$ cat config.mk
export PLATFORM = asap7
export DESIGN_NAME = hazard_sched
export DESIGN_NICKNAME = d
export VERILOG_FILES = /design/src/rtl/hazard_pkg.sv /design/src/rtl/haz_track_pipe.sv /design/src/rtl/hazard_sched.sv
export SDC_FILE = /design/constraint.sdc
export NUM_CORES = 1
export LEC_CHECK = 0
export ABC_AREA = 1
export BUFFER_PORTS_ARGS = -buffer_cell BUFx3_ASAP7_75t_R
export CORE_MARGIN = 1
export CORE_UTILIZATION = 40
export CORNER = TC
export CTS_BUF_LIST = BUFx8_ASAP7_75t_R
export DETAILED_ROUTE_END_ITERATION = 12
export GPL_ROUTABILITY_DRIVEN = 0
export PLACE_DENSITY_LB_ADDON = 0.15
export RECOVER_POWER = 25
export SLEW_MARGIN = 0
export SYNTH_ARGS = -nofsm -noshare
export SYNTH_HDL_FRONTEND = slang
export SYNTH_SLANG_ARGS = --single-unit
$ cat constraint.sdc
# times in ps, capacitances in fF
create_clock -name clk -period 450 [get_ports clk]
set_input_delay 90 -clock clk [delete_from_list [all_inputs] [get_ports clk]]
set_output_delay 90 -clock clk [all_outputs]
set_load 0.5 [all_outputs]
$ cat src/rtl/hazard_pkg.sv
// Shared types and constants for the hazard scheduler: stall/flush cause codes
// and the record carried down the tracking pipe for each issued instruction.
package hazard_pkg;

  // Field widths are fixed at the supported maximum so one record type serves every parameterisation.
  localparam int MAX_RW     = 8;
  localparam int MAX_ADDR_W = 32;

  localparam logic [1:0] CAUSE_NONE  = 2'b00;
  localparam logic [1:0] CAUSE_REG   = 2'b01;
  localparam logic [1:0] CAUSE_MEM   = 2'b10;
  localparam logic [1:0] CAUSE_FLUSH = 2'b11;

  typedef struct packed {
    logic                  valid;
    logic [MAX_RW-1:0]     rd;
    logic                  wr_en;
    logic                  is_load;
    logic                  mem_en;
    logic                  mem_wr;
    logic [MAX_ADDR_W-1:0] mem_addr;
  } track_entry_t;

  localparam track_entry_t BUBBLE = '0;

  // True when a pending register write feeds one of the decode sources.
  function automatic logic reg_match(input track_entry_t e,
                                     input logic [MAX_RW-1:0] rs, input logic rs_used,
                                     input logic [MAX_RW-1:0] rt, input logic rt_used);
    return e.valid && e.wr_en &&
           ((rs_used && (e.rd == rs)) || (rt_used && (e.rd == rt)));
  endfunction

endpackage

$ cat src/rtl/haz_track_pipe.sv
// Shift register of in-flight instruction records; entry 0 is the youngest,
// the oldest falls off the end every cycle.
module haz_track_pipe
  import hazard_pkg::*;
#(
  parameter int DEPTH = 4
) (
  input  logic                     clk,
  input  logic                     rst,
  input  track_entry_t             push,
  output track_entry_t [DEPTH-1:0] entries
);

  always_ff @(posedge clk or negedge rst) begin
    if (!rst) begin
      entries <= '0;
    end else begin
      entries[0] <= push;
      for (int i = 1; i < DEPTH; i++) begin
        entries[i] <= entries[i-1];
      end
    end
  end

endmodule

$ cat src/rtl/hazard_sched.sv
// Decode-stage interlock: compares the decode instruction with the tracked
// downstream stages and issues, stalls, or squashes it after a control transfer.
module hazard_sched
  import hazard_pkg::*;
#(
  parameter int NUM_REGS   = 8,
  parameter int PIPE_DEPTH = 4,
  parameter int ADDR_W     = 16,
  parameter int BR_FLUSH   = 1,
  parameter int FWD_EN     = 0,
  localparam int RW        = (NUM_REGS > 1) ? $clog2(NUM_REGS) : 1
) (
  input  logic              clk,
  input  logic              rst,
  input  logic              id_valid,
  input  logic [RW-1:0]     id_rs,
  input  logic [RW-1:0]     id_rt,
  input  logic              id_rs_used,
  input  logic              id_rt_used,
  input  logic [RW-1:0]     id_rd,
  input  logic              id_wr_en,
  input  logic              id_is_load,
  input  logic              id_mem_en,
  input  logic              id_mem_wr,
  input  logic [ADDR_W-1:0] id_mem_addr,
  input  logic              id_ctrl_xfer,
  output logic              nop,
  output logic              pc_stall,
  output logic [1:0]        cause
);

  track_entry_t [PIPE_DEPTH-1:0] entries;
  track_entry_t                  push;
  logic [1:0]                    flush_cnt;
  logic                          flush_active;
  logic                          reg_haz;
  logic                          mem_haz;
  logic                          issue;
  logic [MAX_RW-1:0]             rs_x;
  logic [MAX_RW-1:0]             rt_x;
  logic [MAX_ADDR_W-1:0]         addr_x;

  assign rs_x         = MAX_RW'(id_rs);
  assign rt_x         = MAX_RW'(id_rt);
  assign addr_x       = MAX_ADDR_W'(id_mem_addr);
  assign flush_active = (flush_cnt != 2'd0);

  haz_track_pipe #(.DEPTH(PIPE_DEPTH)) u_track (
    .clk     (clk),
    .rst     (rst),
    .push    (push),
    .entries (entries)
  );

  // With forwarding, only a load still in the youngest stage cannot be bypassed.
  always_comb begin
    reg_haz = 1'b0;
    if (id_valid) begin
      for (int i = 0; i < PIPE_DEPTH; i++) begin
        if ((FWD_EN == 0) || ((i == 0) && entries[i].is_load)) begin
          if (reg_match(entries[i], rs_x, id_rs_used, rt_x, id_rt_used)) reg_haz = 1'b1;
        end
      end
    end
  end

  always_comb begin
    mem_haz = 1'b0;
    if (id_valid && id_mem_en) begin
      for (int i = 0; i < PIPE_DEPTH; i++) begin
        if (entries[i].valid && entries[i].mem_en && (entries[i].mem_addr == addr_x)) begin
          if (FWD_EN == 0) mem_haz = 1'b1;
          else if (!id_mem_wr && entries[i].mem_wr) mem_haz = 1'b1;
        end
      end
    end
  end

  // Flush outranks hazards; outputs stay quiet throughout reset.
  always_comb begin
    nop      = 1'b0;
    pc_stall = 1'b0;
    cause    = CAUSE_NONE;
    issue    = 1'b0;
    if (rst) begin
      if (flush_active) begin
        nop   = 1'b1;
        cause = CAUSE_FLUSH;
      end else if (reg_haz || mem_haz) begin
        nop      = 1'b1;
        pc_stall = 1'b1;
        cause    = reg_haz ? CAUSE_REG : CAUSE_MEM;
      end else begin
        issue = id_valid;
      end
    end
  end

  always_comb begin
    push = BUBBLE;
    if (issue) begin
      push.valid    = 1'b1;
      push.rd       = MAX_RW'(id_rd);
      push.wr_en    = id_wr_en;
      push.is_load  = id_is_load;
      push.mem_en   = id_mem_en;
      push.mem_wr   = id_mem_wr;
      push.mem_addr = addr_x;
    end
  end

  // The counter only loads when the transfer really issues, never while it is stalled.
  always_ff @(posedge clk or negedge rst) begin
    if (!rst) begin
      flush_cnt <= 2'd0;
    end else if (flush_active) begin
      flush_cnt <= flush_cnt - 2'd1;
    end else if (issue && id_ctrl_xfer) begin
      flush_cnt <= 2'(BR_FLUSH);
    end
  end

endmodule

==> results of run 1 <==
==> kinds of logic (layout without fill, tap and decap cells) <==
logic type / after synthesis / count (layout)
DFF: 90 / 90
and+or+nand+nor: 172 / 172
buffers and inverters: 101 / 143
AOI/OAI and AO/OA: 34 / 34
other: 1 / 90
xor gates and xnor gates: 49 / 49
==> per-stage QoR <==
step / setup slack (ps) / util (%)
floorplan: 59.11 / -
global placement: 48.39 / 46.32
detailed placement: 48.27 / 46.32
CTS: 24.55 / 47.70
global route: 8.692 / 47.70
finish: 28.61 / 47.70
==> routing by layer <==
metal	track usage (%)	up-vias
M3	12.22	117
M7	0	-
M6	0	0
M2	15.37	2168
M1	-	1481
M5	2.190	0
M4	2.209	38
==> registers in the layout, indices dropped and copies added (netlist names) <==
signal,cells
flush_cnt,2
u_track.entries,88
==> where the power goes <==
part           internal [uW]  switching [uW]
registers                158            8.08
clock network           86.9            82.9
logic                   33.8            42.6
==> layout make-up <==
type                    count  area (sq um)
well taps                  94         2.741
inverters                  89         3.951
flip-flops and latches     90         34.12
repair buffers             38         3.368
tie cells                  90         3.937
fillers                   902         86.02
clock buffers              11         1.925
multi-input cells         255         28.05
clock inverters             5        0.3499
==> critical path, stage by stage, from the launching register on <==
cell	delay [ps]
DFFASRHQNx1	75
INVx1	23
AOI21x1	13
NAND2x1	14
NOR2x1	15
OAI21x1	15
NAND2x1	11
NOR2x1	20
NOR2x1	17
INVx1	10
AND3x1	23
OA21x2	21
BUFx3	17
==> worst paths after layout <==
path | endpoint
setup / recovery | cause[1]
hold / removal | u_track.entries[36]
setup reg to reg | u_track.entries[14]
hold reg to reg | u_track.entries[168]
max in group asynchronous | u_track.entries[52]
min in group asynchronous | u_track.entries[89]
==> cells in the mapped netlist <==
master	n	area (sq um)
DFFASRHQNx1	90	34.12
INVx1	86	3.762
NOR2x1	72	6.299
NAND2x1	55	4.811
XOR2x2	42	6.736
AND3x1	18	1.575
AND2x2	12	1.050
BUFx6f	8	1.166
NAND3x1	8	1.283
OAI21x1	7	0.8165
AO22x1	6	0.7873
AOI21x1	6	0.6998
XNOR2x2	6	0.9623
OA21x2	5	0.5103
AOI22x1	4	0.5832
BUFx3	3	0.2624
AND2x4	2	0.2916
AO21x1	2	0.1750
AOI211x1	2	0.3499
INVx2	2	0.1166
NOR3x1	2	0.3208
OAI22x1	2	0.2916
AND4x1	1	0.1021
BUFx2	1	0.07290
INVx3	1	0.07290
NAND2x2	1	0.1458
OR3x1	1	0.08748
TIEHIx1	1	0.04374
XOR2x1	1	0.1750
==> out/summary.txt, run 1 <==
Setup TNS = 0 ps
Syn Inst Count = 447
Max Cap Viol = 0
share of layout cells above drive strength 1 = 21.45%
adder-cell area share of the yosys netlist = 0%
post-synthesis compound-gate area fraction = 6.227%
final WL = 1.132 mm
crit path from = u_track.entries[126]
die area = 225.2 sq um
Die Span Y = 15.01 um
Routed Antenna Nets = 0
simple-gate area share of the yosys netlist = 23.59%
Nets = 608
worst hold-check path type = in2reg
core box area = 164.5 sq um
post-synthesis xor/xnor area fraction = 11.64%
Area Growth Syn to Fin = 15.92%
# Post-CTS Setup Buffers = 0
hold path start = id_rd[0]
placed cells = 656
Max VDD drop = 1.643 mV
row cnt = 47
pin count of the biggest net entering global routing = 66
final cell count without fillers = 672
uppermost layer routed = M5
I/O pin cnt = 39
M4 wire len = 62 um
CTS tree = done
hpwl dp = 870.9 um
M3 routed WL = 554 um
most frequent cells in the layout = DFFASRHQNx1, TIEHIx1, INVx1
CP required = 360 ps
fin. max-slew vios = 0
flop2flop setup slack = 110 ps
gr ovfl total = 0
CP startpoint kind = flip-flop
antenna cells = 0
Hold Crit Depth = 2
hold-fix buffers at CTS = 0
Setup CP Type = reg2out
Worst EP arrival = 331 ps
Pwr Density = 5263 nW/um^2
RSZ-0062 raised after global routing = false
post-cts repair resize count = 0
Rel. slew slack = 51.96%
Min Hold Slack = 48.04 ps
Power Total = 412.8 uW
sequential cell area fraction in the yosys report = 50.42%
#FFs+latches synth = 90
# clock sinks = 90
Worst-path clk slew = 18 ps
outcome = completed
GRT Overall Usage = 6.488%
Initial Util = 41.14%
Vias = 3,804
Pleak = 0.04418 uW
Synth cell types = 29
CP Capture Type = output port
Final Cycle Share = 93.64%
largest family of logic cells by synthesized area = simple AND/OR/NAND/NOR gates
Tmin final = 421.4 ps
WL M2 = 473 um
Clk Latency, worst-skew pair = 55 ps
Worst Tran Pin Value = 153.7 ps
Clock Root Buffer = BUFx8
wire length per cell = 1.685 um
CTS Buf Count = 9
CTS max path bufs = 2
synthesized cell area = 67.67 sq um
DRC Markers = 0
Max Fclk = 2373 MHz
starting DRC count in detailed routing = 80
Avg Cell Area, Syn = 0.1514 sq um
Post-DP Area = 76.18 sq um
yosys synthesis warning count = 1
worst r2r src = u_track.entries[126]
FF-to-FF path depth = 12
port bufs = 36
vias per cell = 5.661
Pre-antenna DRT Iters = 4
Die X = 15.01 um
number of global-route vias before repair = 3,597
Setup Skew = 3.636 ps
Setup-failing EPs final = 0
Max FO, Critical Path = 4
H-tree depth = 3
first-pass GRT wire length = 1.821 mm
Final Cell Area = 78.44 sq um
Fin. Hold Viols = 0
Power figures use the tool's default switching activity.
==> run 2: changes to the inputs <==
--- a/config.mk
+++ b/config.mk
@@ -5,7 +5,6 @@
 export SDC_FILE = /design/constraint.sdc
 export NUM_CORES = 1
 export LEC_CHECK = 0
-export ABC_AREA = 1
 export BUFFER_PORTS_ARGS = -buffer_cell BUFx3_ASAP7_75t_R
 export CORE_MARGIN = 1
 export CORE_UTILIZATION = 40
==> out/summary.txt, run 2 <==
yosys synthesis warning count = 1
post-synthesis xor/xnor area fraction = 15.52%
post-synthesis compound-gate area fraction = 8.779%
core box area = 148.9 sq um
Top reg by flops = u_track.entries
port bufs = 36
share of layout cells above drive strength 1 = 25.15%
worst reg2reg path endpoint = u_track.entries[13]
Setup CP Type = reg2out
crit-path leading delay family = simple AND/OR/NAND/NOR gates
Routed Antenna Nets = 0
simple-gate area share of the yosys netlist = 11.54%
hpwl dp = 853.9 um
Power Total = 398.1 uW
Area Growth Syn to Fin = 18.81%
Setup Skew = 3.700 ps
CP required = 360 ps
Clock Root Buffer = BUFx8
Pre-antenna DRT Iters = 4
Max VDD drop = 2.181 mV
Nets = 516
CTS tree = done
Pwr Density = 5513 nW/um^2
# clock sinks = 90
pin count of the biggest net entering global routing = 64
antenna cells = 0
Async S/R FF share, synth = 100.0%
Max Fclk = 2279 MHz
worst r2r src = u_track.entries[78]
DRC Markers = 0
worst hold-check path type = reg2reg
Max Cap Viol = 0
Critical Path Max Stage Delay = 67 ps
wire length per cell = 1.960 um
CTS Buf Count = 9
row cnt = 45
Rel. slew slack = 46.65%
Vias = 3,614
ys flop type = DFFASRHQNx1
starting DRC count in detailed routing = 100
CP dominant cell by count = OR5x1
Hold Crit Depth = 1
outcome = completed
Pleak = 0.04070 uW
hold path endpoint = u_track.entries[125]
gr ovfl total = 0
CP bufs+invs = 1
Post-synth top cells = DFFASRHQNx1, INVx1, XNOR2x2
final WL = 1.127 mm
FF-to-FF path depth = 8
CP startpoint kind = flip-flop
#FFs+latches synth = 90
most frequent cells in the layout = DFFASRHQNx1, TIEHIx1, INVx1
vias per cell = 6.285
number of global-route vias before repair = 3,403
Largest register FFs = 88
H-tree depth = 3
Setup-failing EPs final = 0
crit path max-delay cell type = DFFASRHQNx1
largest area contributor in the netlist = DFFASRHQNx1
Die Span Y = 14.33 um
Initial Util = 40.81%
Top Registers = u_track.entries (88), flush_cnt (2)
placed cells = 557
adder-cell area share of the yosys netlist = 0%
Synth area leaders = DFFASRHQNx1, XNOR2x2, XOR2x2
hold-fix buffers at CTS = 0
Clk Latency, worst-skew pair = 55 ps
Worst EP arrival = 349 ps
Worst-path clk slew = 16 ps
fillers = 801
cells along the critical path = AO211x2, OR5x1, OR4x1, OR5x1, AO31x2, AOI211x1, BUFx3
register area = 34.12 sq um
fin. max-slew vios = 0
hold path start = u_track.entries[80]
I/O pin cnt = 39
Setup TNS = 0 ps
area share of the largest cell type after synthesis = 56.13%
RSZ-0062 raised after global routing = false
sequential cell area fraction in the yosys report = 56.13%
first-pass GRT wire length = 1.745 mm
Worst Tran Pin Value = 170.7 ps
Final Cycle Share = 97.51%
CP Capture Type = output port
die area = 205.3 sq um
Avg Cell Area, Syn = 0.1732 sq um
CTS max path bufs = 2
final cell count without fillers = 575
Synth cell types = 32
Fin. Hold Viols = 0
largest family of logic cells by synthesized area = XOR/XNOR gates
flop2flop setup slack = 98 ps
Die X = 14.33 um
Syn Inst Count = 351
Tmin final = 438.8 ps
Max FO, Critical Path = 6
Multi-input gate area = 21.78 sq um
GRT Overall Usage = 6.854%
Final Util = 48.49%
count leader, synth = DFFASRHQNx1
Min Hold Slack = 45.79 ps
synthesized cell area = 60.78 sq um
## run 2: worst reg2reg max path, stage by stage (launching register included)
cell         delay (ps)
DFFASRHQNx1          67
AO211x2              29
OR5x1                46
OR4x1                37
OR5x1                43
AO31x2               34
BUFx3                27
BUFx3                30
AND5x1               35
## run 2: how the worst max path moves through the flow
| stage | cells past startpoint | endpoint | startpoint |
|---|---|---|---|
| after floorplan | 8 | pc_stall | id_mem_addr[15] |
| after CTS | 7 | pc_stall | u_track.entries[78] |
| after detailed placement | 8 | pc_stall | id_mem_addr[14] |
| after global placement | 8 | pc_stall | id_mem_addr[14] |
| after global routing | 7 | pc_stall | u_track.entries[78] |
| final | 7 | pc_stall | u_track.entries[78] |
## run 2: where the power goes
part	switching [uW]	internal, uW
Sequential	7.14	158
Combinational	32.7	31.4
Clock	76.6	92.0
## run 2: cell families (layout without fill, tap and decap cells)
family | Yosys count | in the layout
buffers and inverters | 95 | 140
flip-flops | 90 | 90
AND/OR/NAND/NOR | 70 | 70
XOR/XNOR | 58 | 58
AO/OA/AOI/OAI | 37 | 37
other | 1 | 90
## run 2: metrics by stage
step                worst slack [ps]  instance area (sq um)
floorplan                      47.50                  64.68
global placement               8.536                  69.68
detailed placement             11.42                  69.68
CTS                            2.094                  72.13
finish                         11.19                  72.21
global route                  0.9272                  72.21
## run 2: layer usage
metal / track usage, % / vias up / wire length [um]
M3: 12.78 / 180 / 541
M2: 16.34 / 2085 / 462
M6: 0 / 0 / 0
M1: - / 1317 / -
M7: 0 / - / 0
M5: 2.949 / 0 / 40
M4: 1.759 / 32 / 82
## run 2: cell type report
class                           count  area share [%]
Tap cell                           90           3.634
Clock inverter                      3          0.2423
Tie cell                           90           5.451
Sequential cell                    90           47.24
Multi-Input combinational cell    165           30.16
Timing Repair Buffer               46           5.572
Clock buffer                       12           2.907
Inverter                           79           4.785
## run 2: timing repair
| item | in CTS | in global routing |
|---|---|---|
| endpoints found under the setup margin | 3 | 3 |
| gates cloned | 0 | 0 |
| gates resized for setup | 0 | 0 |
| setup buffers | 2 | 1 |
| pin swaps | 1 | 4 |
==> run 3: changes to the inputs <==
--- a/config.mk
+++ b/config.mk
@@ -12,7 +12,7 @@
 export CTS_BUF_LIST = BUFx8_ASAP7_75t_R
 export DETAILED_ROUTE_END_ITERATION = 12
 export GPL_ROUTABILITY_DRIVEN = 0
-export PLACE_DENSITY_LB_ADDON = 0.15
+export PLACE_DENSITY = 0.69
 export RECOVER_POWER = 25
 export SLEW_MARGIN = 0
 export SYNTH_ARGS = -nofsm -noshare
==> out/summary.txt, run 3 (synthesis gave the netlist of run 2 again) <==
worst hold-check path type = reg2reg
hold-fix buffers at CTS = 0
Die X = 14.33 um
Fin. Hold Viols = 0
GRT Overall Usage = 6.670%
CP startpoint kind = flip-flop
Worst EP arrival = 352 ps
hpwl dp = 818.3 um
Setup TNS = 0 ps
core box area = 148.9 sq um
Pre-antenna DRT Iters = 4
Largest register FFs = 88
Routed Antenna Nets = 0
WL M2 = 374 um
port bufs = 36
Min Hold Slack = 46.92 ps
Max Cap Viol = 0
M4 wire len = 103 um
antenna cells = 0
CP required = 360 ps
Setup-failing EPs final = 0
Rel. slew slack = 42.47%
Setup Skew = 3.506 ps
Final Cycle Share = 98.31%
Clock Root Buffer = BUFx8
Tmin final = 442.4 ps
Final Cell Area = 71.78 sq um
Power Total = 401.5 uW
Post-DP Area = 69.39 sq um
Max VDD drop = 1.737 mV
starting DRC count in detailed routing = 171
row cnt = 45
Pwr Density = 5594 nW/um^2
H-tree depth = 3
gr ovfl total = 0
# clock sinks = 90
most frequent cells in the layout = DFFASRHQNx1, TIEHIx1, INVx1
number of global-route vias before repair = 3,505
wire length per cell = 1.898 um
DRC Markers = 0
Initial Util = 40.81%
Setup CP Type = reg2out
Max Fclk = 2260 MHz
M3 routed WL = 565 um
I/O pin cnt = 39
CTS Buf Count = 9
vias per cell = 6.288
outcome = completed
die area = 205.3 sq um
Top reg by flops = u_track.entries
CTS max path bufs = 2
Area Growth Syn to Fin = 18.09%
Die Span Y = 14.33 um
Clk Latency, worst-skew pair = 55 ps
Nets = 509
flop2flop setup slack = 104 ps
final WL = 1.080 mm
RSZ-0062 raised after global routing = false
share of layout cells above drive strength 1 = 24.43%
uppermost layer routed = M5
Worst Tran Pin Value = 184.1 ps
Worst-path clk slew = 17 ps
Max FO, Critical Path = 4
Pleak = 0.03996 uW
Vias = 3,578
CTS tree = done
pin count of the biggest net entering global routing = 114
fin. max-slew vios = 0
Top Registers = u_track.entries (88), flush_cnt (2)
CP Capture Type = output port
first-pass GRT wire length = 1.731 mm
==> run 3: where the power goes <==
part           leakage (uW)  internal (uW)  switching (uW)
Sequential           0.0135            158            7.20
Clock               0.00317           93.5            79.5
Combinational        0.0233           30.8            32.3
==> run 3: worst paths after layout <==
kind	from	end	depth (start not counted)
setup / recovery	u_track.entries[78]	pc_stall	7
hold / removal	u_track.entries[125]	u_track.entries[170]	1
setup reg to reg	u_track.entries[37]	u_track.entries[13]	7
hold reg to reg	u_track.entries[125]	u_track.entries[170]	1
max in group asynchronous	rst	u_track.entries[168]	2
min in group asynchronous	rst	flush_cnt[0]	2
==> run 3: layout make-up <==
class                   count  area, sq um
clock inverters             4       0.2916
tie cells                  90        3.937
clock buffers              12        2.100
well taps                  90        2.624
multi-input cells         165        21.78
flip-flops and latches     90        34.12
fillers                   723        77.16
repair buffers             39        3.470
inverters                  79        3.455
==> run 3: what timing repair did <==
item,in CTS,in global routing
setup endpoints to repair,0,1
setup buffers,0,0
gates resized for setup,0,0
==> run 3: critical path, stage by stage (launching register included) <==
cell and delay [ps]:
DFFASRHQNx1 67, AO211x2 29, OR5x1 46, OR4x1 37
OR5x1 51, AO31x2 29, AOI211x1 18, BUFx3 20
==> run 3: metal layers <==
layer | track usage, % | vias to the layer above
M7 | 0 | -
M6 | 0 | 0
M5 | 2.431 | 0
M4 | 2.180 | 35
M3 | 13.69 | 227
M2 | 14.32 | 2010
M1 | - | 1306
==> run 3: metrics by stage <==
stage	cells	util, %	setup WS (ps)
floorplan	440	-	47.50
global placement	553	46.59	19.61
detailed placement	553	46.59	20.21
CTS	569	48.19	3.807
global route	569	48.19	0.5143
finish	569	48.19	7.597
